File: src/rtl/mem_port_arbiter.sv
// mem_port_arbiter
//   Shares one single-port synchronous memory between the instruction-fetch
//   requester (IF) and the load/store requester (EX/MEM). Data accesses win
//   arbitration, but a saturating starvation counter forces a fetch grant
//   once STARVE_MAX data grants have been made while a fetch was waiting.
//   The memory-side request is registered at grant time and held until the
//   memory reports ready. Completion is a one-cycle registered valid pulse.
//
// Ports:
//   clk, reset                      clock, synchronous active-high reset
//   if_req, if_addr                 fetch request (held until if_valid)
//   if_rdata, if_valid, if_stall    fetch response and stall
//   mem_read, mem_write             load / store request from EX/MEM
//   mem_addr, mem_wdata             data address and store data
//   mem_rdata, mem_valid, mem_stall data response and stall
//   ram_en, ram_we                  memory request and write enable
//   ram_addr, ram_wdata             memory address and write data
//   ram_rdata, ram_ready            memory read data and completion
module mem_port_arbiter #(
  parameter int ADDR_W     = 8,
  parameter int DATA_W     = 32,
  parameter int STARVE_MAX = 4
) (
  input  logic              clk,
  input  logic              reset,
  input  logic              if_req,
  input  logic [ADDR_W-1:0] if_addr,
  output logic [DATA_W-1:0] if_rdata,
  output logic              if_valid,
  output logic              if_stall,
  input  logic              mem_read,
  input  logic              mem_write,
  input  logic [ADDR_W-1:0] mem_addr,
  input  logic [DATA_W-1:0] mem_wdata,
  output logic [DATA_W-1:0] mem_rdata,
  output logic              mem_valid,
  output logic              mem_stall,
  output logic              ram_en,
  output logic              ram_we,
  output logic [ADDR_W-1:0] ram_addr,
  output logic [DATA_W-1:0] ram_wdata,
  input  logic [DATA_W-1:0] ram_rdata,
  input  logic              ram_ready
);

  localparam int CNT_W = $clog2(STARVE_MAX + 1);

  localparam logic [1:0] IDLE  = 2'd0;
  localparam logic [1:0] DATA  = 2'd1;
  localparam logic [1:0] FETCH = 2'd2;
  localparam logic [1:0] RESP  = 2'd3;

  logic [1:0]       state;
  logic [CNT_W-1:0] starve_cnt;
  logic             data_req;
  logic             starved;

  assign data_req = mem_read | mem_write;
  // A waiting fetch that has already been passed over STARVE_MAX times wins.
  assign starved  = if_req && (starve_cnt == CNT_W'(STARVE_MAX));

  // Stalls are combinational so they cover the request cycle itself and
  // drop in the valid cycle, letting the pipeline advance on the next edge.
  assign if_stall  = if_req & ~if_valid;
  assign mem_stall = data_req & ~mem_valid;

  always_ff @(posedge clk) begin
    if (reset) begin
      state      <= IDLE;
      starve_cnt <= '0;
      ram_en     <= 1'b0;
      ram_we     <= 1'b0;
      ram_addr   <= '0;
      ram_wdata  <= '0;
      if_rdata   <= '0;
      if_valid   <= 1'b0;
      mem_rdata  <= '0;
      mem_valid  <= 1'b0;
    end else begin
      case (state)
        IDLE: begin
          if (data_req && !starved) begin
            state     <= DATA;
            ram_en    <= 1'b1;
            ram_we    <= mem_write;
            ram_addr  <= mem_addr;
            ram_wdata <= mem_wdata;
            if (!if_req)
              starve_cnt <= '0;
            else if (starve_cnt != CNT_W'(STARVE_MAX))
              starve_cnt <= starve_cnt + CNT_W'(1);
          end else if (if_req) begin
            state      <= FETCH;
            ram_en     <= 1'b1;
            ram_we     <= 1'b0;
            ram_addr   <= if_addr;
            starve_cnt <= '0;
          end else begin
            ram_en     <= 1'b0;
            starve_cnt <= '0;
          end
        end

        // ram_we doubles as the load/store flag of the access in flight,
        // so a load is recognised by ram_we still being low here.
        DATA: begin
          if (ram_ready) begin
            state     <= RESP;
            ram_en    <= 1'b0;
            ram_we    <= 1'b0;
            mem_valid <= 1'b1;
            if (!ram_we)
              mem_rdata <= ram_rdata;
          end
        end

        FETCH: begin
          if (ram_ready) begin
            state    <= RESP;
            ram_en   <= 1'b0;
            ram_we   <= 1'b0;
            if_valid <= 1'b1;
            if_rdata <= ram_rdata;
          end
        end

        // Requester signals still describe the completed access here, so
        // nothing is arbitrated in this cycle.
        RESP: begin
          state     <= IDLE;
          if_valid  <= 1'b0;
          mem_valid <= 1'b0;
        end

        default: state <= IDLE;
      endcase
    end
  end

endmodule

File: config.mk
export PLATFORM = asap7
export DESIGN_NAME = mem_port_arbiter
export DESIGN_NICKNAME = d
export VERILOG_FILES = /design/src/rtl/mem_port_arbiter.sv
export SDC_FILE = /design/constraint.sdc
export NUM_CORES = 1
export LEC_CHECK = 0
export ABC_AREA = 1
export CAP_MARGIN = 25
export CELL_PAD_IN_SITES_DETAIL_PLACEMENT = 1
export CELL_PAD_IN_SITES_GLOBAL_PLACEMENT = 1
export CORE_UTILIZATION = 44
export CORNER = WC
export CTS_BUF_LIST = BUFx4_ASAP7_75t_R
export DETAILED_ROUTE_END_ITERATION = 8
export DONT_BUFFER_PORTS = 1
export GPL_TIMING_DRIVEN = 0
export HOLD_SLACK_MARGIN = 12.0
export PLACE_DENSITY_LB_ADDON = 0.12
export SLEW_MARGIN = 20
export SYNTH_ARGS = -nofsm -noshare
export SYNTH_HDL_FRONTEND = slang
export SYNTH_SLANG_ARGS = --single-unit
export TNS_END_PERCENT = 5
File: constraint.sdc
# times in ps, capacitances in fF
create_clock -name clk -period 290 [get_ports clk]
set_clock_uncertainty 5 [all_clocks]
set_input_delay 29 -clock clk [delete_from_list [all_inputs] [get_ports clk]]
set_output_delay 29 -clock clk [all_outputs]
set_load 1 [all_outputs]
==> out/results.txt, run 1 <==
outcome: complete, but fails checks
failing checks: negative setup slack
DPL Wire Length: 1390 um
PD cells: 12500 nW/um^2
R2R cell count: 6
DIE AREA: 240 um^2
slew margin rel.: 65.6%
Max VDD drop: 4120 uV
minimum clock period: 332 ps
Worst Setup Path Type: reg -> reg
CP max stage cell: DFFHQNx1
drt first-iter violations: 99
Slew Limit Fails: 0
first-pass GRT wire length: 3180 um
Crit. End Element: register
Setup WS pre-CTS: -67.5 ps
WHS: 3.28 ps
Req. time, crit path: 366 ps
Setup violations, final: 111
CP max FO: 10
CP startpoint: starve_cnt[2]
fmax: 3010 MHz
maximum clock insertion buffer count: 2
antenna fix cells: 0
CTS buffer count: 17
crit-path cells: BUFx2 > NOR2x1 > AOI21x1 > BUFx3 > AO21x1 > AOI21x1
grt ovf: 0
crit start category: register
largest net degree at the start of global routing: 17
placed inst area: 83.0 um^2
vias: 7043
clock root buffer: BUFx4
Max-Cap Viols: 0
count of different cell masters after synthesis: 27
share of the synthesized area in the top cell type: 41.1%
Worst-Margin Slew: 110 ps
area of the mapped netlist: 80.1 um^2
Final period util: 114%
Worst-path clk slew: 31 ps
Fin. Hold Viols: 0
CP most frequent cell: AOI21x1
Yosys reg bits: 113
fraction of layout instances using a drive strength above 1: 45.0%
htree depth: 4
CTS Sinks: 113
Design Power: 1.42 mW
GRT Util Overall: 10.4%
PnR worst setup slack: -41.8 ps
Total Wirelength: 2540 um
Async SR Flop Fraction: 0%
cell count after synthesis: 645
Seq/Total Area, Yosys: 41.1%
critical path data arrival time: 408 ps
DRC violation count after routing: 0
core area: 178 um^2
Final Instance Area: 114 um^2
Layout Nets: 1124
Synthesized Nets: 731
die width: 15.5 um
gpl congestion: 0.561
crit path capture: ram_wdata[23]
Vias/cell: 6.15
vias in the first global route: 6379
top_reg_cell synth: DFFHQNx1
starting density of the core: 45.0%
Mapped Avg Cell Area: 0.124 um^2
worst hold stages: 5
biggest area consumer among synthesized cells: DFFHQNx1
Area Growth Syn to Fin: 42.5%
FF-to-FF setup slack: -42 ps
Syn. warnings: 1
First-pass DRT Iterations: 4
RR Startpoint: starve_cnt[2]
Die Ht: 15.5 um
RSZ-0062 raised after global routing: yes
Hold Path Origin: mem_addr[4]
post-route ant nets: 0
WL/cell: 2.22 um
Util after Layout: 64.2%
row count: 49
CTS tree: done
I/O Pins: 196
class of the worst hold path: in -> reg
Leak: 1390 nW
Port Buffers: 0
top cells by area, synth: DFFHQNx1 41%, AOI21x1 13%, INVx1 9.8%, AOI211x1 6.8%, OAI21x1 5.4%
Clock Latency Late Sink: 105 ps
worst reg2reg endpoint: ram_wdata[23]
CP peak stage delay: 90 ps
how the worst min path moves through the flow:
stage,end,slack (ps)
2_1_floorplan,mem_rdata[0],31
3_5_place_dp,mem_rdata[31],32
5_1_grt,ram_addr[1],-5
4_1_cts,ram_addr[0],-82
6_report,ram_addr[4],3
3_3_place_gp,mem_rdata[30],31
synth_stat cells, types with 2 or more instances:
| master | instances |
|---|---|
| AND2x2 | 3 |
| AO21x1 | 42 |
| AOI211x1 | 31 |
| AOI21x1 | 88 |
| BUFx12f | 8 |
| BUFx2 | 20 |
| BUFx3 | 7 |
| BUFx4f | 5 |
| BUFx6f | 4 |
| DFFHQNx1 | 113 |
| INVx1 | 179 |
| INVx2 | 4 |
| NAND2x1 | 16 |
| NAND2x2 | 2 |
| NOR2x1 | 37 |
| NOR2x2 | 3 |
| OAI21x1 | 37 |
| OR3x1 | 35 |
| XOR2x2 | 3 |
flip-flops by register name, indices dropped and copies added, names as in the netlist:
name        cells
ram_wdata      32
if_valid        1
ram_en          1
mem_valid       1
ram_addr        8
state           2
starve_cnt      3
ram_we          1
if_rdata       32
mem_rdata      32
final cells by class:
class / instances / area, um^2
fill: 1483 / 63.7
multi-input combinational: 304 / 33.8
sequential: 113 / 33.0
timing repair buffer: 374 / 27.8
inverter: 184 / 8.22
buffer: 44 / 5.86
tap: 98 / 2.86
clock buffer: 20 / 2.04
clock inverter: 9 / 0.583
repair_timing:
action	CTS	global route
setup buffers	17	3
hold buffers	159	192
resized for setup	33	7
cloned	2	1
endpoints found under the setup margin	111	113
pin swaps	4	11
hold endpoints to repair	113	83
power breakdown:
group          switching (mW)  internal [mW]
Combinational           0.336          0.275
Clock                   0.135          0.104
Sequential             0.0464          0.525
Total                   0.518          0.904
cell usage in the layout (no fill, tap or decap), types with 20 or more instances in the layout:
| master | instances |
|---|---|
| AO21x1 | 42 |
| AOI211x1 | 31 |
| AOI21x1 | 88 |
| BUFx2 | 371 |
| BUFx4 | 20 |
| DFFHQNx1 | 113 |
| INVx1 | 175 |
| NOR2x1 | 36 |
| OAI21x1 | 37 |
| OR3x1 | 35 |
critical path: cells and delay by family, from the launching register on:
family	cells	cell delay, ps
buf+inv	2	93
simple gates	1	19
flops	1	90
compound gates	3	98
per-stage QoR:
step / TNS [ps] / std cells
2_1_floorplan: -2492 / 645
3_3_place_gp: -4654 / 743
3_5_place_dp: -4971 / 743
4_1_cts: -3491 / 950
5_1_grt: -4580 / 1146
6_report: -3238 / 1146
cell families (layout without fill, tap and decap cells):
family          Yosys count  in the layout  share of synthesized area, %
simple gates             99             99                          11.3
xor+xnor                  3              3                         0.601
compound gates          202            202                          30.1
buf+inv                 228            631                          16.8
flops                   113            113                          41.1
per-layer routing:
layer | wire (um) | vias up | GRT usage [%]
M1 | - | 2774 | -
M2 | 827 | 3735 | 19.8
M3 | 1360 | 401 | 22.0
M4 | 228 | 131 | 4.76
M5 | 126 | 2 | 4.30
M6 | 0 | 0 | 0
M7 | 0 | - | 0
Power figures use the tool's default switching activity.
==> run 2: changes to the inputs <==
--- a/config.mk
+++ b/config.mk
@@ -11,7 +11,7 @@
 export CELL_PAD_IN_SITES_GLOBAL_PLACEMENT = 1
 export CORE_UTILIZATION = 44
 export CORNER = WC
-export CTS_BUF_LIST = BUFx4_ASAP7_75t_R
+export CTS_BUF_LIST = BUFx4_ASAP7_75t_R BUFx8_ASAP7_75t_R
 export DETAILED_ROUTE_END_ITERATION = 8
 export DONT_BUFFER_PORTS = 1
 export GPL_TIMING_DRIVEN = 0
==> constraint.sdc (replaced) <==
# times in ps, capacitances in fF
create_clock -name clk -period 290 [get_ports clk]
set_clock_uncertainty 5 [all_clocks]
set_input_delay 43.5 -clock clk [delete_from_list [all_inputs] [get_ports clk]]
set_output_delay 43.5 -clock clk [all_outputs]
set_load 1 [all_outputs]
==> out/results.txt, run 2 (same netlist as run 1, synthesis figures left out) <==
outcome: complete, but fails checks
failing checks: negative setup slack
GRT Util Overall: 10.7%
I/O Pins: 196
register share of total power: 37.8%
Max-Cap Viols: 0
Crit. End Element: register
gpl congestion: 0.561
combinational share of power: 40.0%
M3 routed WL: 1260 um
Port Buffers: 0
core area: 178 um^2
maximum clock insertion buffer count: 2
most frequent cells in the layout: 334 x BUFx2, 174 x INVx1, 113 x DFFHQNx1
class of the worst hold path: in -> reg
Layout Nets: 1088
minimum clock period: 337 ps
DRC violation count after routing: 0
Req. time, crit path: 370 ps
Final period util: 116%
placed inst area: 83.0 um^2
vias: 6846
PD cells: 13400 nW/um^2
setup tns final: -3573 ps
DIE AREA: 240 um^2
clock root buffer: BUFx4
fin cells: 1110
Clock Latency Late Sink: 112 ps
Final Instance Area: 113 um^2
WL/cell: 2.14 um
fraction of layout instances using a drive strength above 1: 43.2%
First-pass DRT Iterations: 2
Util after Layout: 63.7%
die width: 15.5 um
htree depth: 4
row count: 49
Fin. Hold Viols: 0
Clk pwr share: 22.2%
critical path data arrival time: 417 ps
largest net degree at the start of global routing: 17
Area Growth Syn to Fin: 41.5%
placed cell count: 743
Setup violations, final: 113
post-route ant nets: 0
Total Wirelength: 2370 um
filler cell count: 1456
fmax: 2970 MHz
crit start category: register
CTS tree: done
grt ovf: 0
M4 routed WL: 200 um
Setup WS pre-CTS: -67.5 ps
CTS Sinks: 113
Worst-path clk slew: 21 ps
CP max FO: 10
Worst-Margin Slew: 111 ps
drt first-iter violations: 70
Psw: 0.518 mW
starting density of the core: 45.0%
Leak: 1390 nW
slew margin rel.: 65.3%
Regs by FF count: if_rdata x32, mem_rdata x32, ram_wdata x32
most common cell after layout, fill and taps aside: BUFx2
Vias/cell: 6.17
Internal Pwr Total: 0.997 mW
Slew Limit Fails: 0
DPL Wire Length: 1390 um
first-pass GRT wire length: 3250 um
Die Ht: 15.5 um
Worst Setup Path Type: reg -> reg
RSZ-0062 raised after global routing: yes
CTS buffer count: 17
vias in the first global route: 6507
PnR worst setup slack: -46.9 ps
Routed M2 length: 791 um
Sw Ratio: 34.1%
antenna fix cells: 0
Max VDD drop: 4100 uV
-- run 2: worst paths after layout --
check | from | to | slack [ps] | depth (start not counted)
worst max-delay path | starve_cnt[1] | ram_wdata[8] | -47 | 6
worst min-delay path | ram_rdata[8] | if_rdata[8] | 17 | 5
worst max register to register | starve_cnt[1] | ram_wdata[8] | -47 | 6
worst min register to register | if_rdata[24] | if_rdata[24] | 81 | 1
-- run 2: metal layers --
layer	vias to the layer above	GRT usage, %	share of wire (%)
M1	2704	-	-
M2	3639	19.6	33
M3	363	22.8	53
M4	140	4.84	8.4
M5	0	4.81	5.2
M6	0	0	0
M7	-	0	0
-- run 2: repair_timing --
action / CTS / global route
endpoints found under the setup margin: 112 / 125
gates cloned: 3 / 0
resized for setup: 39 / 7
hold buffers: 161 / 152
pin swaps: 9 / 11
endpoints found under the hold margin: 113 / 74
setup buffers: 19 / 3
-- run 2: area by class of cell --
| cell class | instances | area (um^2) | share of cell area, % |
|---|---|---|---|
| multi-input cells | 305 | 34.0 | 30.0 |
| clock inverters | 6 | 0.408 | 0.360 |
| repair buffers | 337 | 25.2 | 22.2 |
| flip-flops and latches | 113 | 33.0 | 29.1 |
| plain buffers | 44 | 5.98 | 5.27 |
| inverters | 184 | 8.24 | 7.27 |
| well taps | 98 | 2.86 | 2.52 |
| clock buffers | 23 | 3.73 | 3.29 |
-- run 2: worst max-delay path, stage by stage (launching register included) --
cell	delay, ps
DFFHQNx1	88
BUFx6f	37
NAND2x2	16
OAI21x1	42
BUFx6f	49
OR3x1	49
AOI21x1	22
-- run 2: power groups by stage --
stage | combinational (mW) | sequential, mW | clock [mW]
2_1_floorplan | 0.432 | 0.578 | 0
3_3_place_gp | 0.484 | 0.583 | 0
3_5_place_dp | 0.492 | 0.585 | 0
4_1_cts | 0.571 | 0.571 | 0.341
5_1_grt | 0.638 | 0.578 | 0.353
6_report | 0.606 | 0.573 | 0.337
-- run 2: metrics by stage --
stage / total power [mW] / hold WS, ps
finish: 1.52 / 17.1
global route: 1.57 / 11.6
CTS: 1.48 / -70.9
detailed placement: 1.08 / 46.6
global placement: 1.07 / 45.8
floorplan: 1.01 / 45.3
==> run 3: changes to the inputs <==
--- a/config.mk
+++ b/config.mk
@@ -5,7 +5,6 @@
 export SDC_FILE = /design/constraint.sdc
 export NUM_CORES = 1
 export LEC_CHECK = 0
-export ABC_AREA = 1
 export CAP_MARGIN = 25
 export CELL_PAD_IN_SITES_DETAIL_PLACEMENT = 1
 export CELL_PAD_IN_SITES_GLOBAL_PLACEMENT = 1
==> out/results.txt, run 3 <==
Regs by FF count: if_rdata x32, mem_rdata x32, ram_wdata x32
Setup violations, final: 112
DIE AREA: 236 um^2
Max VDD drop: 3200 uV
Util after Layout: 56.1%
R2R cell count: 7
CTS tree: done
most common cell in the synthesized netlist: INVx1
Area Growth Syn to Fin: 25.8%
RSZ-0062 raised after global routing: yes
Max-Cap Viols: 0
CP max FO: 10
Layout Nets: 899
Crit. End Element: register
CTS buffer count: 17
share of the synthesized area in the top cell type: 41.9%
slew margin rel.: 74.0%
Async SR Flop Fraction: 0%
Mapped Avg Cell Area: 0.124 um^2
first-pass GRT wire length: 3020 um
I/O Pins: 196
failing checks: negative setup slack
GRT Util Overall: 10.3%
area of the multi-input gates: 27.2 um^2
Req. time, crit path: 392 ps
CP startpoint: starve_cnt[1]
Leak: 1400 nW
most frequent cells in the layout: 233 x BUFx2, 113 x DFFHQNx1, 110 x INVx1
minimum clock period: 388 ps
CTS Sinks: 113
filler cell count: 1293
cell count after synthesis: 636
clock root buffer: BUFx4
crit start category: register
Seq/Total Area, Yosys: 41.9%
maximum clock insertion buffer count: 2
vias in the first global route: 6072
fraction of layout instances using a drive strength above 1: 55.9%
Fin. Hold Viols: 0
Worst-Margin Slew: 83.1 ps
DPL Wire Length: 1350 um
vias: 5843
Reg area: 33.0 um^2
Yosys reg bits: 113
worst reg2reg endpoint: ram_wdata[11]
antenna fix cells: 0
gpl congestion: 0.564
post-route ant nets: 0
fmax: 2580 MHz
First-pass DRT Iterations: 4
PD cells: 10300 nW/um^2
die width: 15.4 um
Syn. warnings: 1
critical path data arrival time: 490 ps
area of the mapped netlist: 78.7 um^2
grt ovf: 0
row count: 49
top cells by area, synth: DFFHQNx1 42%, OA211x2 14%, BUFx2 8.2%, NAND2x1 7.3%, BUFx6f 7.0%
Die Ht: 15.4 um
count of different cell masters after synthesis: 29
RR Startpoint: starve_cnt[1]
biggest area consumer among synthesized cells: DFFHQNx1
most common cell after layout, fill and taps aside: BUFx2
htree depth: 4
Worst-path clk slew: 24 ps
Hold Path Origin: if_req
Slew Limit Fails: 0
FF-to-FF setup slack: -98 ps
Total Wirelength: 1970 um
largest net degree at the start of global routing: 17
PnR worst setup slack: -97.5 ps
Synthesized Nets: 722
starting density of the core: 44.6%
outcome: complete, but fails checks
Worst Setup Path Type: reg -> reg
core area: 176 um^2
drt first-iter violations: 91
crit path capture: ram_wdata[11]
Vias/cell: 6.32
WL/cell: 2.13 um
Post-synth top cells: 117 x INVx1, 113 x DFFHQNx1, 97 x OA211x2
top_reg_cell synth: DFFHQNx1
DRC violation count after routing: 0
class of the worst hold path: in -> reg
Final period util: 134%
Port Buffers: 0
Clock Latency Late Sink: 113 ps
setup tns final: -9294 ps
[run 3: changes by cell type after synthesis, moves of 36 or more]
cell / delta
BUFx2: +68
NAND2x1: +50
AOI21x1: -87
INVx1: -62
OA211x2: +96
OAI21x1: -36
[run 3: worst min path at each step]
| stage | endpoint | slack, ps | depth (start not counted) |
|---|---|---|---|
| 4_1_cts | ram_wdata[11] | -0.6 | 3 |
| 3_5_place_dp | state[0] | 32 | 1 |
| 5_1_grt | starve_cnt[1] | 13 | 4 |
| 6_report | starve_cnt[1] | 21 | 4 |
| 2_1_floorplan | state[0] | 30 | 1 |
| 3_3_place_gp | state[0] | 31 | 1 |
[run 3: per-stage QoR]
step	worst slack [ps]	instances	power (mW)	hold WS [ps]	cell area, um^2
6_report	-97.5	924	1.02	21.1	99.0
5_1_grt	-108	924	1.05	13.0	99.0
4_1_cts	-97.4	914	1.02	-0.646	98.0
3_5_place_dp	-115	734	0.639	31.7	81.8
3_3_place_gp	-111	734	0.636	30.9	81.8
2_1_floorplan	-92.3	636	0.616	29.8	79.0
[run 3: layer usage]
layer	wire length, um	up-vias	GRT usage [%]
M1	-	2316	-
M2	717	3048	20.7
M3	945	355	21.0
M4	194	124	4.36
M5	114	0	4.09
M6	0	0	0
M7	0	-	0
[run 3: area by class of cell]
| type | instances | area share [%] |
|---|---|---|
| plain buffers | 140 | 14.7 |
| clock buffers | 23 | 3.85 |
| clock inverters | 9 | 0.678 |
| inverters | 118 | 5.39 |
| multi-input cells | 265 | 27.5 |
| flip-flops and latches | 113 | 33.3 |
| well taps | 98 | 2.89 |
| repair buffers | 158 | 11.7 |
[run 3: logic make-up (layout without fill, tap and decap cells)]
| group | count (synthesis) | in the layout | synth area share, % |
|---|---|---|---|
| flops | 113 | 113 | 41.9 |
| xor+xnor | 1 | 1 | 0.204 |
| fa+ha+maj | 1 | 1 | 0.167 |
| compound gates | 127 | 127 | 18.7 |
| buf+inv | 258 | 448 | 23.7 |
| simple gates | 136 | 136 | 15.3 |
[run 3: power breakdown]
part	switching, mW	internal, mW	total (mW)	leakage [nW]
Sequential	0.0158	0.413	0.429	306
Clock	0.145	0.206	0.351	80.9
Combinational	0.0986	0.136	0.236	1010
Total	0.260	0.755	1.02	1400
[run 3: timing repair]
item                                    in CTS  in global routing
resized for setup                           23                 12
hold buffers                               141                 10
pin swaps                                   27                  8
endpoints found under the setup margin     112                143
setup buffers                                7                  0
endpoints found under the hold margin      112                  9
[run 3: critical path, stage by stage, from the launching register on]
cell and delay (ps):
DFFHQNx1 88, AND2x4 38, AO32x1 47, BUFx6f 37, BUFx12f 32, OR3x1 42, OA211x2 60, BUFx6f 28
